**config.mk**
```make
export PLATFORM = asap7
export DESIGN_NAME = traffic_light_controller_n
export DESIGN_NICKNAME = d
export VERILOG_FILES = /design/src/rtl/light_package.sv /design/src/rtl/traffic_light_controller_n_rr_pick.sv /design/src/rtl/traffic_light_controller_n.sv
export SDC_FILE = /design/constraint.sdc
export NUM_CORES = 1
export LEC_CHECK = 0
export BUFFER_PORTS_ARGS = -buffer_cell BUFx2_ASAP7_75t_R
export CAP_MARGIN = 30
export CORE_MARGIN = 0.75
export CORE_UTILIZATION = 25
export CORNER = WC
export DETAILED_ROUTE_END_ITERATION = 12
export GPL_ROUTABILITY_DRIVEN = 0
export PLACE_DENSITY = 0.54
export SLEW_MARGIN = 25
export SYNTH_ARGS = -nofsm -noshare
export SYNTH_HDL_FRONTEND = slang
export SYNTH_SLANG_ARGS = --single-unit
```
**constraint.sdc**
```tcl
# times in ps, capacitances in fF
create_clock -name clk -period 425 [get_ports clk]
set_clock_uncertainty 20 [all_clocks]
set_input_delay 42.5 -clock clk [delete_from_list [all_inputs] [get_ports clk]]
set_output_delay 42.5 -clock clk [all_outputs]
set_load 2 [all_outputs]
```
**src/rtl/light_package.sv**
```systemverilog
// Shared lamp colour and phase encodings for the N-approach traffic light controller.
package light_package;

  typedef enum logic [1:0] {
    C_RED    = 2'b00,
    C_YELLOW = 2'b01,
    C_GREEN  = 2'b10
  } colors;

  typedef enum logic [1:0] {
    ALLRED = 2'd0,
    GREEN  = 2'd1,
    YELLOW = 2'd2
  } tlc_phase_e;

  function automatic int imax(input int a, input int b);
    return (a > b) ? a : b;
  endfunction

endpackage

```
**src/rtl/traffic_light_controller_n_rr_pick.sv**
```systemverilog
// Combinational round-robin picker: first requester after 'last', wrapping, 'last' itself checked last.
module tlc_rr_pick #(
  parameter int N_DIR = 3,
  parameter int DW    = (N_DIR > 1) ? $clog2(N_DIR) : 1
) (
  input  logic [N_DIR-1:0] req,
  input  logic [DW-1:0]    last,
  output logic             valid,
  output logic [DW-1:0]    grant
);

  always_comb begin
    valid = 1'b0;
    grant = '0;
    for (int i = 1; i <= N_DIR; i++) begin
      if (!valid && req[(int'(last) + i) % N_DIR]) begin
        valid = 1'b1;
        grant = DW'((int'(last) + i) % N_DIR);
      end
    end
  end

endmodule

```
**src/rtl/traffic_light_controller_n.sv**
```systemverilog
// N-approach traffic light controller: one green at a time, gap/max-green timing, round-robin service.
// Optional emergency preemption is compiled in with `define TLC_PREEMPT_EN.
module traffic_light_controller_n
  import light_package::*;
#(
  parameter int N_DIR   = 3,
  parameter int GAP_CYC = 5,
  parameter int MAX_CYC = 10,
  parameter int YEL_CYC = 2,
  parameter int RED_CYC = 1,
  localparam int DW = (N_DIR > 1) ? $clog2(N_DIR) : 1,
  localparam int CW = $clog2(imax(imax(GAP_CYC, MAX_CYC), imax(YEL_CYC, RED_CYC)) + 1)
) (
  input  logic                   clk,
  input  logic                   reset_n,
  input  logic [N_DIR-1:0]       sensor,
  output logic [N_DIR-1:0][1:0]  light,
  output tlc_phase_e             phase,
  output logic [DW-1:0]          active_dir
`ifdef TLC_PREEMPT_EN
  ,
  input  logic                   preempt,
  input  logic [DW-1:0]          preempt_dir
`endif
);

  localparam logic [CW-1:0] ONE      = CW'(1);
  localparam logic [CW-1:0] GAP_LAST = CW'(GAP_CYC - 1);
  localparam logic [CW-1:0] MAX_LAST = CW'(MAX_CYC - 1);
  localparam logic [CW-1:0] YEL_LAST = CW'(YEL_CYC - 1);
  localparam logic [CW-1:0] RED_LAST = CW'(RED_CYC - 1);
  localparam logic [DW-1:0] DIR_LAST = DW'(N_DIR - 1);

  tlc_phase_e       phase_d;
  logic [DW-1:0]    dir_d;
  logic [CW-1:0]    phase_ctr, phase_ctr_d;
  logic [CW-1:0]    gap_ctr, gap_ctr_d;
  logic [CW-1:0]    max_ctr, max_ctr_d;
  logic [N_DIR-1:0] own_mask;
  logic             gap_inc, max_inc;
  logic             rr_valid;
  logic [DW-1:0]    rr_grant;
  logic             pre_valid;
  logic [DW-1:0]    pre_dir;

`ifdef TLC_PREEMPT_EN
  // Out-of-range preempt_dir is treated as no request at all.
  assign pre_valid = preempt && (int'(preempt_dir) < N_DIR);
  assign pre_dir   = preempt_dir;
`else
  assign pre_valid = 1'b0;
  assign pre_dir   = '0;
`endif

  tlc_rr_pick #(.N_DIR(N_DIR), .DW(DW)) u_rr_pick (
    .req   (sensor),
    .last  (active_dir),
    .valid (rr_valid),
    .grant (rr_grant)
  );

  assign own_mask = N_DIR'(1) << active_dir;
  // Gap timer latches on once own traffic first drops; max timer once any conflict is seen.
  assign gap_inc  = !sensor[active_dir] || (gap_ctr != '0);
  assign max_inc  = (|(sensor & ~own_mask)) || (max_ctr != '0);

  always_ff @(posedge clk or negedge reset_n) begin
    if (!reset_n) begin
      phase      <= ALLRED;
      active_dir <= DIR_LAST;
      phase_ctr  <= '0;
      gap_ctr    <= '0;
      max_ctr    <= '0;
    end else begin
      phase      <= phase_d;
      active_dir <= dir_d;
      phase_ctr  <= phase_ctr_d;
      gap_ctr    <= gap_ctr_d;
      max_ctr    <= max_ctr_d;
    end
  end

  always_comb begin
    phase_d     = phase;
    dir_d       = active_dir;
    phase_ctr_d = phase_ctr;
    gap_ctr_d   = gap_ctr;
    max_ctr_d   = max_ctr;
    case (phase)
      ALLRED: begin
        gap_ctr_d = '0;
        max_ctr_d = '0;
        if (phase_ctr < RED_LAST) begin
          phase_ctr_d = phase_ctr + ONE;
        end else if (pre_valid) begin
          phase_d     = GREEN;
          dir_d       = pre_dir;
          phase_ctr_d = '0;
        end else if (rr_valid) begin
          phase_d     = GREEN;
          dir_d       = rr_grant;
          phase_ctr_d = '0;
        end
      end
      GREEN: begin
        phase_ctr_d = '0;
        if (pre_valid && (pre_dir != active_dir)) begin
          phase_d   = YELLOW;
          gap_ctr_d = '0;
          max_ctr_d = '0;
        end else if (pre_valid) begin
          gap_ctr_d = '0;
          max_ctr_d = '0;
        end else if ((gap_inc && gap_ctr == GAP_LAST) || (max_inc && max_ctr == MAX_LAST)) begin
          phase_d   = YELLOW;
          gap_ctr_d = '0;
          max_ctr_d = '0;
        end else begin
          if (gap_inc) gap_ctr_d = gap_ctr + ONE;
          if (max_inc) max_ctr_d = max_ctr + ONE;
        end
      end
      YELLOW: begin
        gap_ctr_d = '0;
        max_ctr_d = '0;
        if (phase_ctr >= YEL_LAST) begin
          phase_d     = ALLRED;
          phase_ctr_d = '0;
        end else begin
          phase_ctr_d = phase_ctr + ONE;
        end
      end
      default: begin
        phase_d     = ALLRED;
        phase_ctr_d = '0;
        gap_ctr_d   = '0;
        max_ctr_d   = '0;
      end
    endcase
  end

  for (genvar d = 0; d < N_DIR; d++) begin : g_lamp
    assign light[d] = (active_dir != DW'(d)) ? C_RED    :
                      (phase == GREEN)       ? C_GREEN  :
                      (phase == YELLOW)      ? C_YELLOW : C_RED;
  end

endmodule
```
======== Word level (Yosys, flattened, before mapping) ========
Cells that the tools add are included.
word-level totals
  bits in registers ....................... 16
  output and inout bits ................... 10
cells by class
  reduce and logical (&&, ||, !) cells .... 17
  mux-type cells .......................... 35
  div/mod/pow operators ................... 3
  equality and inequality tests ........... 11
  magnitude comparators ................... 5
  bitwise operators ....................... 2
  $add $sub $neg .......................... 6
  shifts and indexed selects .............. 1
operators by type and width
  operator                                                     number
  less-than comparator 32 x 4 -> 1 bit, second input constant  3
  modulo 32 x 3 -> 32 bit, second input constant               3
  two-way mux 4 bit                                            8
  two-way mux 2 bit                                            10
  adder 4 x 1 -> 4 bit, second input constant                  3
  two-way mux 1 bit                                            11
  binary-select mux 1 bit (select 2 bit)                       4
  inequality test 2 bit, second input constant                 4
  case mux 4 bit (2 select lines)                              1
  nonzero test 4 bit                                           2
  adder 2 x 2 -> 3 bit, second input constant                  2
  inequality test 3 bit, second input constant                 2
  case mux 2 bit (3 select lines)                              1
  == test 4 x 3 -> 1 bit, second input constant                1
  == test 4 bit, second input constant                         1
  >= comparator 4 x 1 -> 1 bit, second input constant          1
  logical AND 1 bit                                            4
  adder 2 x 1 -> 3 bit, second input constant                  1
  bitwise AND 3 bit                                            1
  logical NOT 1 bit                                            3
  logical OR 1 bit                                             3
  less-than comparator 2 x 3 -> 1 bit, second input constant   1
  NOT 3 bit                                                    1
  AND reduction 3 bit                                          1
  8 further kinds                                              8

======== Depth between registers and ports, before layout ========
Gate-level depths: netlist (run 1).
  depth in word-level cells ............... 14
  depth in mapped cells ................... 6

======== By module ========
From an unflattened synthesis (run 1), not the netlist that was laid out.
unflattened totals
  cells, all modules ...................... 93
  area, all modules ....................... 12.189 um^2
modules (own cells, without submodules)
  module                      instances  sequential area each (um^2)  area an instance (um^2)  cells each
  traffic_light_controller_n  1          4.928                        11.139                   82
  tlc_rr_pick                 1          0.000                        1.050                    11

======== Least setup slack after synthesis (run 1) ========
No wires, ideal clock.
  kind .................................... register -> register
  from .................................... register gap_ctr[0]
  to ...................................... register gap_ctr[0]
  path buffers ............................ 1
  clock period less this slack ............ 355.9 ps
  cell stages (with the launch flop) ...... 6
  arrival time ............................ 303.4 ps
  slack ................................... 69.1 ps
  cells stage by stage .................... DFFASRHQNx1 -> NAND3x1 -> OA211x2 -> AND2x4 -> OA211x2 -> BUFx6f
between the ends
  cells in the longest elaborated chain, start to end .. 6
  elaborated cells between the ends (all ways) .. 10
RTL lines
  element                                                                       RTL line                          RTL
  start, declared                                                               traffic_light_controller_n.sv:37  logic [CW-1:0] gap_ctr, gap_ctr_d;
  start signal, assigned                                                        traffic_light_controller_n.sv:78  gap_ctr <= gap_ctr_d;
  parallel branches: the longest is 6 deep, another holds adder 4 x 1 -> 4 bit  -
Parallel ways; which one is timed is not known. The select of a mux whose other input is x is not followed.
A chain may end at the register's enable or synchronous reset.

==> flow_summary_export.csv, run 1 <==
group,metric,value,unit
pwr,clkPwrFrac,10.5,%
timing,setup_tns,0,ps
routing,drtAntennaViolNets,0,
timing,rsz0062_at_grt,"false",
routing,wl_m2,98,um
final_layout,multi_input_area,6.36,sq um
hold_path,hold_class,"in2async",
global_route,grt_first_pass_wirelength,396,um
setup_path,endpoint_kind,"output pin",
final_layout,ff_latch_area,4.93,sq um
synthesis,synth_common_cells,"13 x DFFASRHQNx1, 10 x AND2x2, 8 x AND3x1, 8 x OR3x1, 6 x INVx1",
pwr,ir_drop,0.00142,V
routing,drc,0,
synthesis,ys_seq_elements,13,
setup_path,cp.required,363,ps
synthesis,ys_warn_count,1,
routing,m4WireLength,17,um
synthesis,synthArstFlopShare,100,%
setup_path,cp.arrival,343,ps
clock_network,root_buffer,"BUFx2",
clock_network,clockBufferDepth,2,
pwr,powerDensity,10100,nW/um^2
global_route,first_global_vias,878,
run_status,status,"complete, no violations",
timing,maxSlewViolCount,0,
pwr,p_leak,150,nW
pwr,switching_share,41.8,%
clock_network,h-tree-depth,1,
final_layout,n_fill_cell,239,
floorplan,die_h,8.58,um
routing,drt-total-wl,227,um
floorplan,die_x,8.58,um
setup_path,critPathMaxFanout,5,
timing,worst_slew_pin_slew,129,ps
clock_network,numCtsBuffers,3,
synthesis,synth.largest_area_cell,"DFFASRHQNx1",
clock_network,clock-sinks,13,
floorplan,dieArea,73.6,sq um
floorplan,top_level_ports,15,
synthesis,yosysUniqueCellTypes,26,
global_route,gr-usage-all-layers,4.16,%
final_layout,syn_to_final_growth,22.8,%
synthesis,syn-cell-area,12.5,sq um
timing,fmax,2470,MHz
final_layout,antenna_cells,0,
routing,drt-initial-drc-count,23,
final_layout,drive_above_1_share,44.1,%
synthesis,yosysMostFrequentCell,"DFFASRHQNx1",
timing,finalCriticalPeriod,405,ps
synthesis,ys.flop_type,"DFFASRHQNx1",
timing,setup_violations,0,
timing,relSlewSlack,59.7,%
routing,routed_via_density,5.41,
clock_network,cts_tree,"built",
floorplan,placementRows,25,
final_layout,final_nets,124,
floorplan,core_area,47.4,sq um
pwr,cell_internal_pwr,0.0902,mW
timing,hold_viol,0,
pwr,p_total,0.155,mW
job,cap_violations,0,
placement,port_buffers,14,
synthesis,syn-instance-count,90,
synthesis,ys_seq_area_share,39.3,%
clock_network,path_clk_slew,37,ps
floorplan,initial_core_util,26.4,%
synthesis,yosysTopAreaCellShare,39.3,%
synthesis,syn_avg_cell_area,0.139,sq um
pwr,seqPwrFrac,33.8,%
setup_path,start_kind,"flop",
clock_network,clk_latency,60,ps
setup_path,path_class,"reg2out",
routing,routed-wl-m3,105,um
global_route,globalRouteOverflowTotal,0,
placement,place_hpwl,181,um
routing,post_drt_wl_per_cell,1.35,um
pwr,p_comb_share,55.7,%
routing,vias,909,
pwr,p_switching,0.0649,mW
routing,drtPass1Iterations,2,
timing,post-route-period-util,95.3,%
synthesis,synth.area.top_cells,"DFFASRHQNx1 39%, AND2x2 7.0%, AND3x1 5.6%",
global_route,grt_start_max_net_pins,14,
==> flip-flops by register name, indices dropped and copies added, names as in the netlist <==
register,cells
active_dir,2
max_ctr,4
phase,2
gap_ctr,4
phase_ctr,1
==> layout by cell type, fill, tap and decap left out, types with 3 or more instances in the layout <==
cell type / synthesis / layout
AND3x1: 8 / 8
OR3x1: 8 / 8
AO21x1: 5 / 5
INVx1: 6 / 6
OA21x2: 4 / 4
TIEHIx1: 1 / 13
NAND2x1: 4 / 4
BUFx2: 2 / 22
XOR2x2: 3 / 3
OA211x2: 4 / 4
DFFASRHQNx1: 13 / 13
AND2x2: 10 / 10
==> power by group through the flow <==
stage          clock network [mW]  logic [mW]  registers [mW]
3_3_place_gp                    0      0.0859          0.0525
4_1_cts                    0.0168      0.0871          0.0523
3_5_place_dp                    0      0.0862          0.0529
2_1_floorplan                   0      0.0855          0.0451
5_1_grt                    0.0177      0.0918          0.0537
6_report                   0.0164      0.0864          0.0524
==> layout make-up <==
cell class	count	area share [%]
tie cells	13	3.70
inverters	9	3.03
well taps	50	9.48
flip-flops and latches	13	32.0
clock buffers	4	1.90
repair buffers	18	8.53
multi-input cells	61	41.3
==> through the flow <==
step	setup WS (ps)	cells	hold slack, ps	area [sq um]	util (%)
2_1_floorplan	69.1	102	-20.3	13.0	-
3_3_place_gp	73.7	161	39.5	14.9	31.4
3_5_place_dp	70.0	161	39.5	14.9	31.4
4_1_cts	19.0	168	6.71	15.4	32.5
5_1_grt	2.21	168	8.10	15.4	32.5
6_report	19.8	168	7.86	15.4	32.5
==> critical path, stage by stage (launching register included) <==
cell and delay [ps]:
DFFASRHQNx1 120, INVx1 44, AND2x2 45, AND3x1 39, BUFx2 33
==> logic make-up (layout without fill, tap and decap cells) <==
logic type	count (synthesis)	count (layout)	synth area share, %
AOI/OAI and AO/OA	22	22	19.9
buffers and inverters	15	31	9.55
other	1	13	0.349
DFF	13	13	39.3
and+or+nand+nor	36	36	27.0
xor gates and xnor gates	3	3	3.84
==> what timing repair did <==
action                    CTS  global route
hold endpoints to repair   14             0
setup buffers               0             0
hold buffers                3             0
gates resized for setup     0             0
==> metal layers <==
metal	track usage, %	up-vias	part of all wire [%]
M1	-	347	-
M2	9.10	513	43
M3	7.86	42	46
M4	1.70	7	7.5
M5	1.61	0	2.6
M6	0	0	0
M7	0	-	0
==> final timing paths <==
kind	start	endpoint	slack, ps	depth (start not counted)
worst min-delay path	reset_n	max_ctr[3]$_DFFE_PN0P_	8	3
worst max-delay path	phase[1]$_DFFE_PN0P_	light[0]	20	4
max in group asynchronous	reset_n	active_dir[1]$_DFFE_PN1P_	320	3
worst max register to register	active_dir[0]$_DFFE_PN0P_	gap_ctr[0]$_DFFE_PN0P_	65	4
min in group clk	sensor[0]	active_dir[1]$_DFFE_PN1P_	8	3
worst min register to register	phase_ctr[0]$_DFFE_PN0P_	phase_ctr[0]$_DFFE_PN0P_	93	2
Power figures use the tool's default switching activity.
==> run 2, diff against run 1 <==
- PLACE_DENSITY: 0.54 -> 0.55
- SYNTH_HIERARCHICAL: not set -> 1
- SYNTH_MINIMUM_KEEP_SIZE: not set -> 0
==> flow_summary_export.csv, run 2 <==
group,metric,value,unit
timing,finalCriticalPeriod,403,ps
routing,drt-total-wl,224,um
synthesis,ys_warn_count,33,
final_layout,syn_to_final_growth,25.8,%
synthesis,synth_common_cells,"13 x DFFASRHQNx1, 9 x AND3x1, 9 x INVx1",
setup_path,r2r_setup_slack,73,ps
routing,drc,0,
setup_path,critPathMaxFanout,10,
setup_path,rr_endpoint,"gap_ctr[0]$_DFFE_PN0P_",
floorplan,dieArea,71.9,sq um
timing,setup_violations,0,
floorplan,core_area,47.0,sq um
routing,routed_via_density,5.17,
final_layout,n_fill_cell,237,
timing,post-route-period-util,94.8,%
setup_path,timing.rr.start,"max_ctr[1]$_DFFE_PN0P_",
clock_network,path_clk_slew,38,ps
timing,relSlewSlack,69.0,%
placement,place_hpwl,172,um
timing,setup_tns,0,ps
routing,post_drt_wl_per_cell,1.30,um
synthesis,synth.largest_area_cell,"DFFASRHQNx1",
clock_network,root_buffer,"BUFx2",
setup_path,path_class,"reg2out",
routing,drtPass1Iterations,3,
clock_network,clock-sinks,13,
final_layout,final_cell_mix,"21 x BUFx2, 13 x DFFASRHQNx1, 13 x TIEHIx1",
global_route,first_global_vias,906,
clock_network,h-tree-depth,1,
routing,vias,889,
global_route,grt_first_pass_wirelength,389,um
synthesis,yosysMostFrequentCell,"DFFASRHQNx1",
final_layout,largestRegisters,"gap_ctr x4, max_ctr x4",
pwr,ir_drop,0.00140,V
timing,maxSlewViolCount,0,
hold_path,hold_class,"in2async",
setup_path,cp.required,363,ps
synthesis,syn_avg_cell_area,0.131,sq um
setup_path,crit_end,"light[4]",
final_layout,antenna_cells,0,
synthesis,synth.area.top_cells,"DFFASRHQNx1 40%, AND3x1 6.5%, OR3x1 5.7%",
final_layout,final_common_cell,"BUFx2",
setup_path,worstSetupStartpoint,"active_dir[1]$_DFFE_PN1P_",
timing,hold_viol,0,
synthesis,syn-instance-count,93,
clock_network,cts_tree,"built",
synthesis,yosysTopAreaCellShare,40.4,%
routing,drt-initial-drc-count,26,
floorplan,top_level_ports,15,
synthesis,ys_seq_elements,13,
final_layout,final_area,15.3,sq um
pwr,p_total,0.146,mW
synthesis,ys.flop_type,"DFFASRHQNx1",
clock_network,postCtsSetupRepairBufs,0,
clock_network,numCtsBuffers,3,
synthesis,yosysUniqueCellTypes,25,
timing,worst_slew_pin_slew,99.1,ps
global_route,globalRouteOverflowTotal,0,
setup_path,start_kind,"flop",
global_route,grt_start_max_net_pins,14,
timing,rsz0062_at_grt,"false",
timing,fmax,2480,MHz
setup_path,r2r_cells,4,
floorplan,die_x,8.48,um
final_layout,final_nets,128,
job,cap_violations,0,
floorplan,die_h,8.48,um
placement,dpl-instance-area,14.9,sq um
synthesis,synthArstFlopShare,100,%
timing,whs,7.71,ps
pwr,powerDensity,9530,nW/um^2
run_status,status,"complete, no violations",
routing,drtAntennaViolNets,0,
clock_network,clk_latency,61,ps
pwr,p_leak,146,nW
synthesis,syn-cell-area,12.2,sq um
setup_path,endpoint_kind,"output pin",
global_route,gr-usage-all-layers,4.27,%
synthesis,ys_seq_area_share,40.4,%
clock_network,clockBufferDepth,2,
setup_path,cp.arrival,340,ps
floorplan,initial_core_util,25.9,%
floorplan,placementRows,25,
final_layout,drive_above_1_share,36.1,%
placement,port_buffers,14,
-- run 2: kinds of logic (layout without fill, tap and decap cells) --
logic type                count (synthesis)  in the layout  share of synthesized area [%]
AOI/OAI and AO/OA                        16             16                           14.2
other                                     1             13                          0.359
DFF                                      13             13                           40.4
xor gates and xnor gates                  3              3                           3.95
buffers and inverters                    16             33                           7.66
and+or+nand+nor                          44             44                           33.4
-- run 2: layout make-up --
type | count | area, sq um | share of cell area, %
Clock buffer | 4 | 0.292 | 1.90
Inverter | 12 | 0.569 | 3.71
Multi-Input combinational cell | 63 | 6.28 | 41.0
Sequential cell | 13 | 4.93 | 32.1
Tap cell | 50 | 1.46 | 9.51
Tie cell | 13 | 0.569 | 3.71
Timing Repair Buffer | 17 | 1.24 | 8.08
-- run 2: timing repair --
item,in CTS,in global routing
hold buffers,2,0
resized for setup,0,0
hold endpoints to repair,13,0
-- run 2: how the worst min path moves through the flow --
| stage | slack [ps] | to | cells past startpoint |
|---|---|---|---|
| detailed placement | 40 | max_ctr[2]$_DFFE_PN0P_ | 1 |
| CTS | 9 | max_ctr[2]$_DFFE_PN0P_ | 3 |
| floorplan | -20 | active_dir[1]$_DFFE_PN1P_ | 0 |
| global route | 8 | max_ctr[2]$_DFFE_PN0P_ | 3 |
| finish | 8 | max_ctr[2]$_DFFE_PN0P_ | 3 |
| global placement | 39 | max_ctr[2]$_DFFE_PN0P_ | 1 |
-- run 2: metrics by stage --
step	std cells	util [%]	setup slack (ps)
after floorplan	105	-	59.3
after global placement	166	31.7	79.3
after detailed placement	166	31.7	74.3
after CTS	172	32.6	21.1
after global routing	172	32.6	4.17
final	172	32.6	22.3
-- run 2: routing by layer --
layer  track usage (%)  up-vias  wire, um
M1                   -      356         -
M2                9.45      495        97
M3                8.44       32       109
M4                1.85        6        13
M5                1.00        0         3
M6                   0        0         0
M7                   0        -         0
-- run 2: power breakdown --
| group | internal, mW | switching [mW] |
|---|---|---|
| clock | 0.00742 | 0.00908 |
| sequential | 0.0350 | 0.0128 |
| combinational | 0.0415 | 0.0403 |
-- run 2: worst max-delay path, cell delays in order (launching register included) --
cell and delay (ps):
DFFASRHQNx1 132, INVx2 57, AND4x1 55, BUFx2 34
==> run 3, diff against run 2 <==
- CORE_UTILIZATION: 25 -> 44
- PLACE_DENSITY: 0.55 -> 0.77
- clock period: 425 -> 510 ps (I/O delays scaled with it)
==> flow_summary_export.csv, run 3 (same netlist as run 2, synthesis figures left out) <==
group,metric,value,unit
run_status,status,"complete, no violations",
placement,port_buffers,14,
timing,post-route-period-util,84.4,%
setup_path,path_cells,"INVx2 -> AND2x2 -> AND3x1 -> BUFx2",
setup_path,slowest_delay,140,ps
final_layout,final_nets,129,
clock_network,clk_latency,62,ps
clock_network,holdBufCountCts,4,
routing,routed-wl-m3,107,um
setup_path,endpoint_kind,"output pin",
clock_network,numCtsBuffers,3,
floorplan,core_area,26.9,sq um
floorplan,die_x,6.76,um
global_route,grt_first_pass_wirelength,375,um
setup_path,rr_endpoint,"max_ctr[2]$_DFFE_PN0P_",
routing,m4WireLength,18,um
final_layout,utilization,56.0,%
floorplan,dieArea,45.7,sq um
final_layout,antenna_cells,0,
routing,top_layer,"M5",
timing,fmax,2320,MHz
job,cap_violations,0,
floorplan,placementRows,19,
floorplan,die_h,6.76,um
placement,place_hpwl,166,um
routing,drt-initial-drc-count,28,
routing,drtAntennaViolNets,0,
timing,maxSlewViolCount,0,
routing,post_drt_wl_per_cell,1.37,um
final_layout,final_cell_mix,"22 x BUFx2, 13 x DFFASRHQNx1, 13 x TIEHIx1",
clock_network,cts_tree,"built",
timing,setup_tns,0,ps
routing,drc,0,
setup_path,cp_slowest_cell,"DFFASRHQNx1",
timing,relSlewSlack,65.0,%
floorplan,initial_core_util,45.4,%
setup_path,r2r_cells,4,
timing,hold_viol,0,
hold_path,hold_class,"in2async",
setup_path,start_kind,"flop",
clock_network,clockBufferDepth,2,
setup_path,path_class,"reg2out",
global_route,first_global_vias,838,
placement,dpl_worst_slack,157,ps
setup_path,cp.required,439,ps
final_layout,final_common_cell,"BUFx2",
final_layout,n_fill_cell,149,
timing,fin_ws,79.7,ps
clock_network,root_buffer,"BUFx2",
floorplan,top_level_ports,15,
setup_path,critPathMaxFanout,8,
pwr,ir_drop,0.00555,V
final_layout,drive_above_1_share,36.6,%
timing,whs,10.8,ps
routing,routed_via_density,5.58,
setup_path,cp.arrival,359,ps
timing,setup_violations,0,
final_layout,largestRegisters,"gap_ctr x4, max_ctr x4",
clock_network,path_clk_slew,38,ps
final_layout,multi_input_area,6.28,sq um
timing,rsz0062_at_grt,"false",
setup_path,timing.rr.start,"gap_ctr[1]$_DFFE_PN0P_",
final_layout,final_area,15.1,sq um
final_layout,syn_to_final_growth,23.6,%
clock_network,h-tree-depth,1,
global_route,globalRouteOverflowTotal,0,
pwr,p_leak,147,nW
clock_network,clock-sinks,13,
final_layout,ff_latch_area,4.93,sq um
routing,vias,898,
setup_path,r2r_setup_slack,156,ps
clock_network,postCtsSetupRepairBufs,0,
pwr,powerDensity,8040,nW/um^2
global_route,grt_start_max_net_pins,13,
placement,dpl-instance-area,14.5,sq um
timing,worst_slew_pin_slew,112,ps
routing,drt-total-wl,221,um
timing,finalCriticalPeriod,430,ps
global_route,gr-usage-all-layers,6.83,%
clock_network,ctsResizeCount,0,
routing,drtPass1Iterations,2,
routing,wl_m2,85,um
## run 3: cell types whose count changed in the layout (fill, tap and decap cells not counted)
cell,delta
BUFx2,+1
## run 3: per-layer routing
metal	vias up	global-route usage, %
M7	-	0
M6	0	0
M5	0	2.91
M4	13	1.16
M3	42	13.4
M2	485	16.0
M1	358	-
## run 3: cell type report
| class | count | share of cell area (%) |
|---|---|---|
| clock buffers | 4 | 1.94 |
| inverters | 12 | 3.78 |
| multi-input cells | 63 | 41.7 |
| flip-flops and latches | 13 | 32.7 |
| well taps | 38 | 7.36 |
| tie cells | 13 | 3.78 |
| repair buffers | 18 | 8.71 |
## run 3: power by group
group / switching [mW] / internal (mW)
Combinational: 0.0314 / 0.0342
Sequential: 0.0124 / 0.0292
Clock: 0.00761 / 0.00619
Total: 0.0514 / 0.0695
## run 3: critical path: cells and delay by family, from the launching register on
family        cells  cell delay [ps]
simple gates      2               81
flops             1              140
buf+inv           2               75
## run 3: how the worst max path moves through the flow
stage,endpoint,cells past startpoint,slack [ps],startpoint
6_report,light[2],4,80,active_dir[0]$_DFFE_PN0P_
3_3_place_gp,light[2],4,160,active_dir[0]$_DFFE_PN0P_
5_1_grt,light[2],4,63,active_dir[0]$_DFFE_PN0P_
2_1_floorplan,gap_ctr[0]$_DFFE_PN0P_,5,144,phase[0]$_DFFE_PN0P_
3_5_place_dp,light[2],4,157,active_dir[0]$_DFFE_PN0P_
4_1_cts,light[2],4,81,active_dir[0]$_DFFE_PN0P_
## run 3: per-stage QoR
step | std cells | power [mW]
after CTS | 161 | 0.121
after global placement | 153 | 0.106
final | 161 | 0.121
after global routing | 161 | 0.127
after floorplan | 105 | 0.0968
after detailed placement | 153 | 0.107
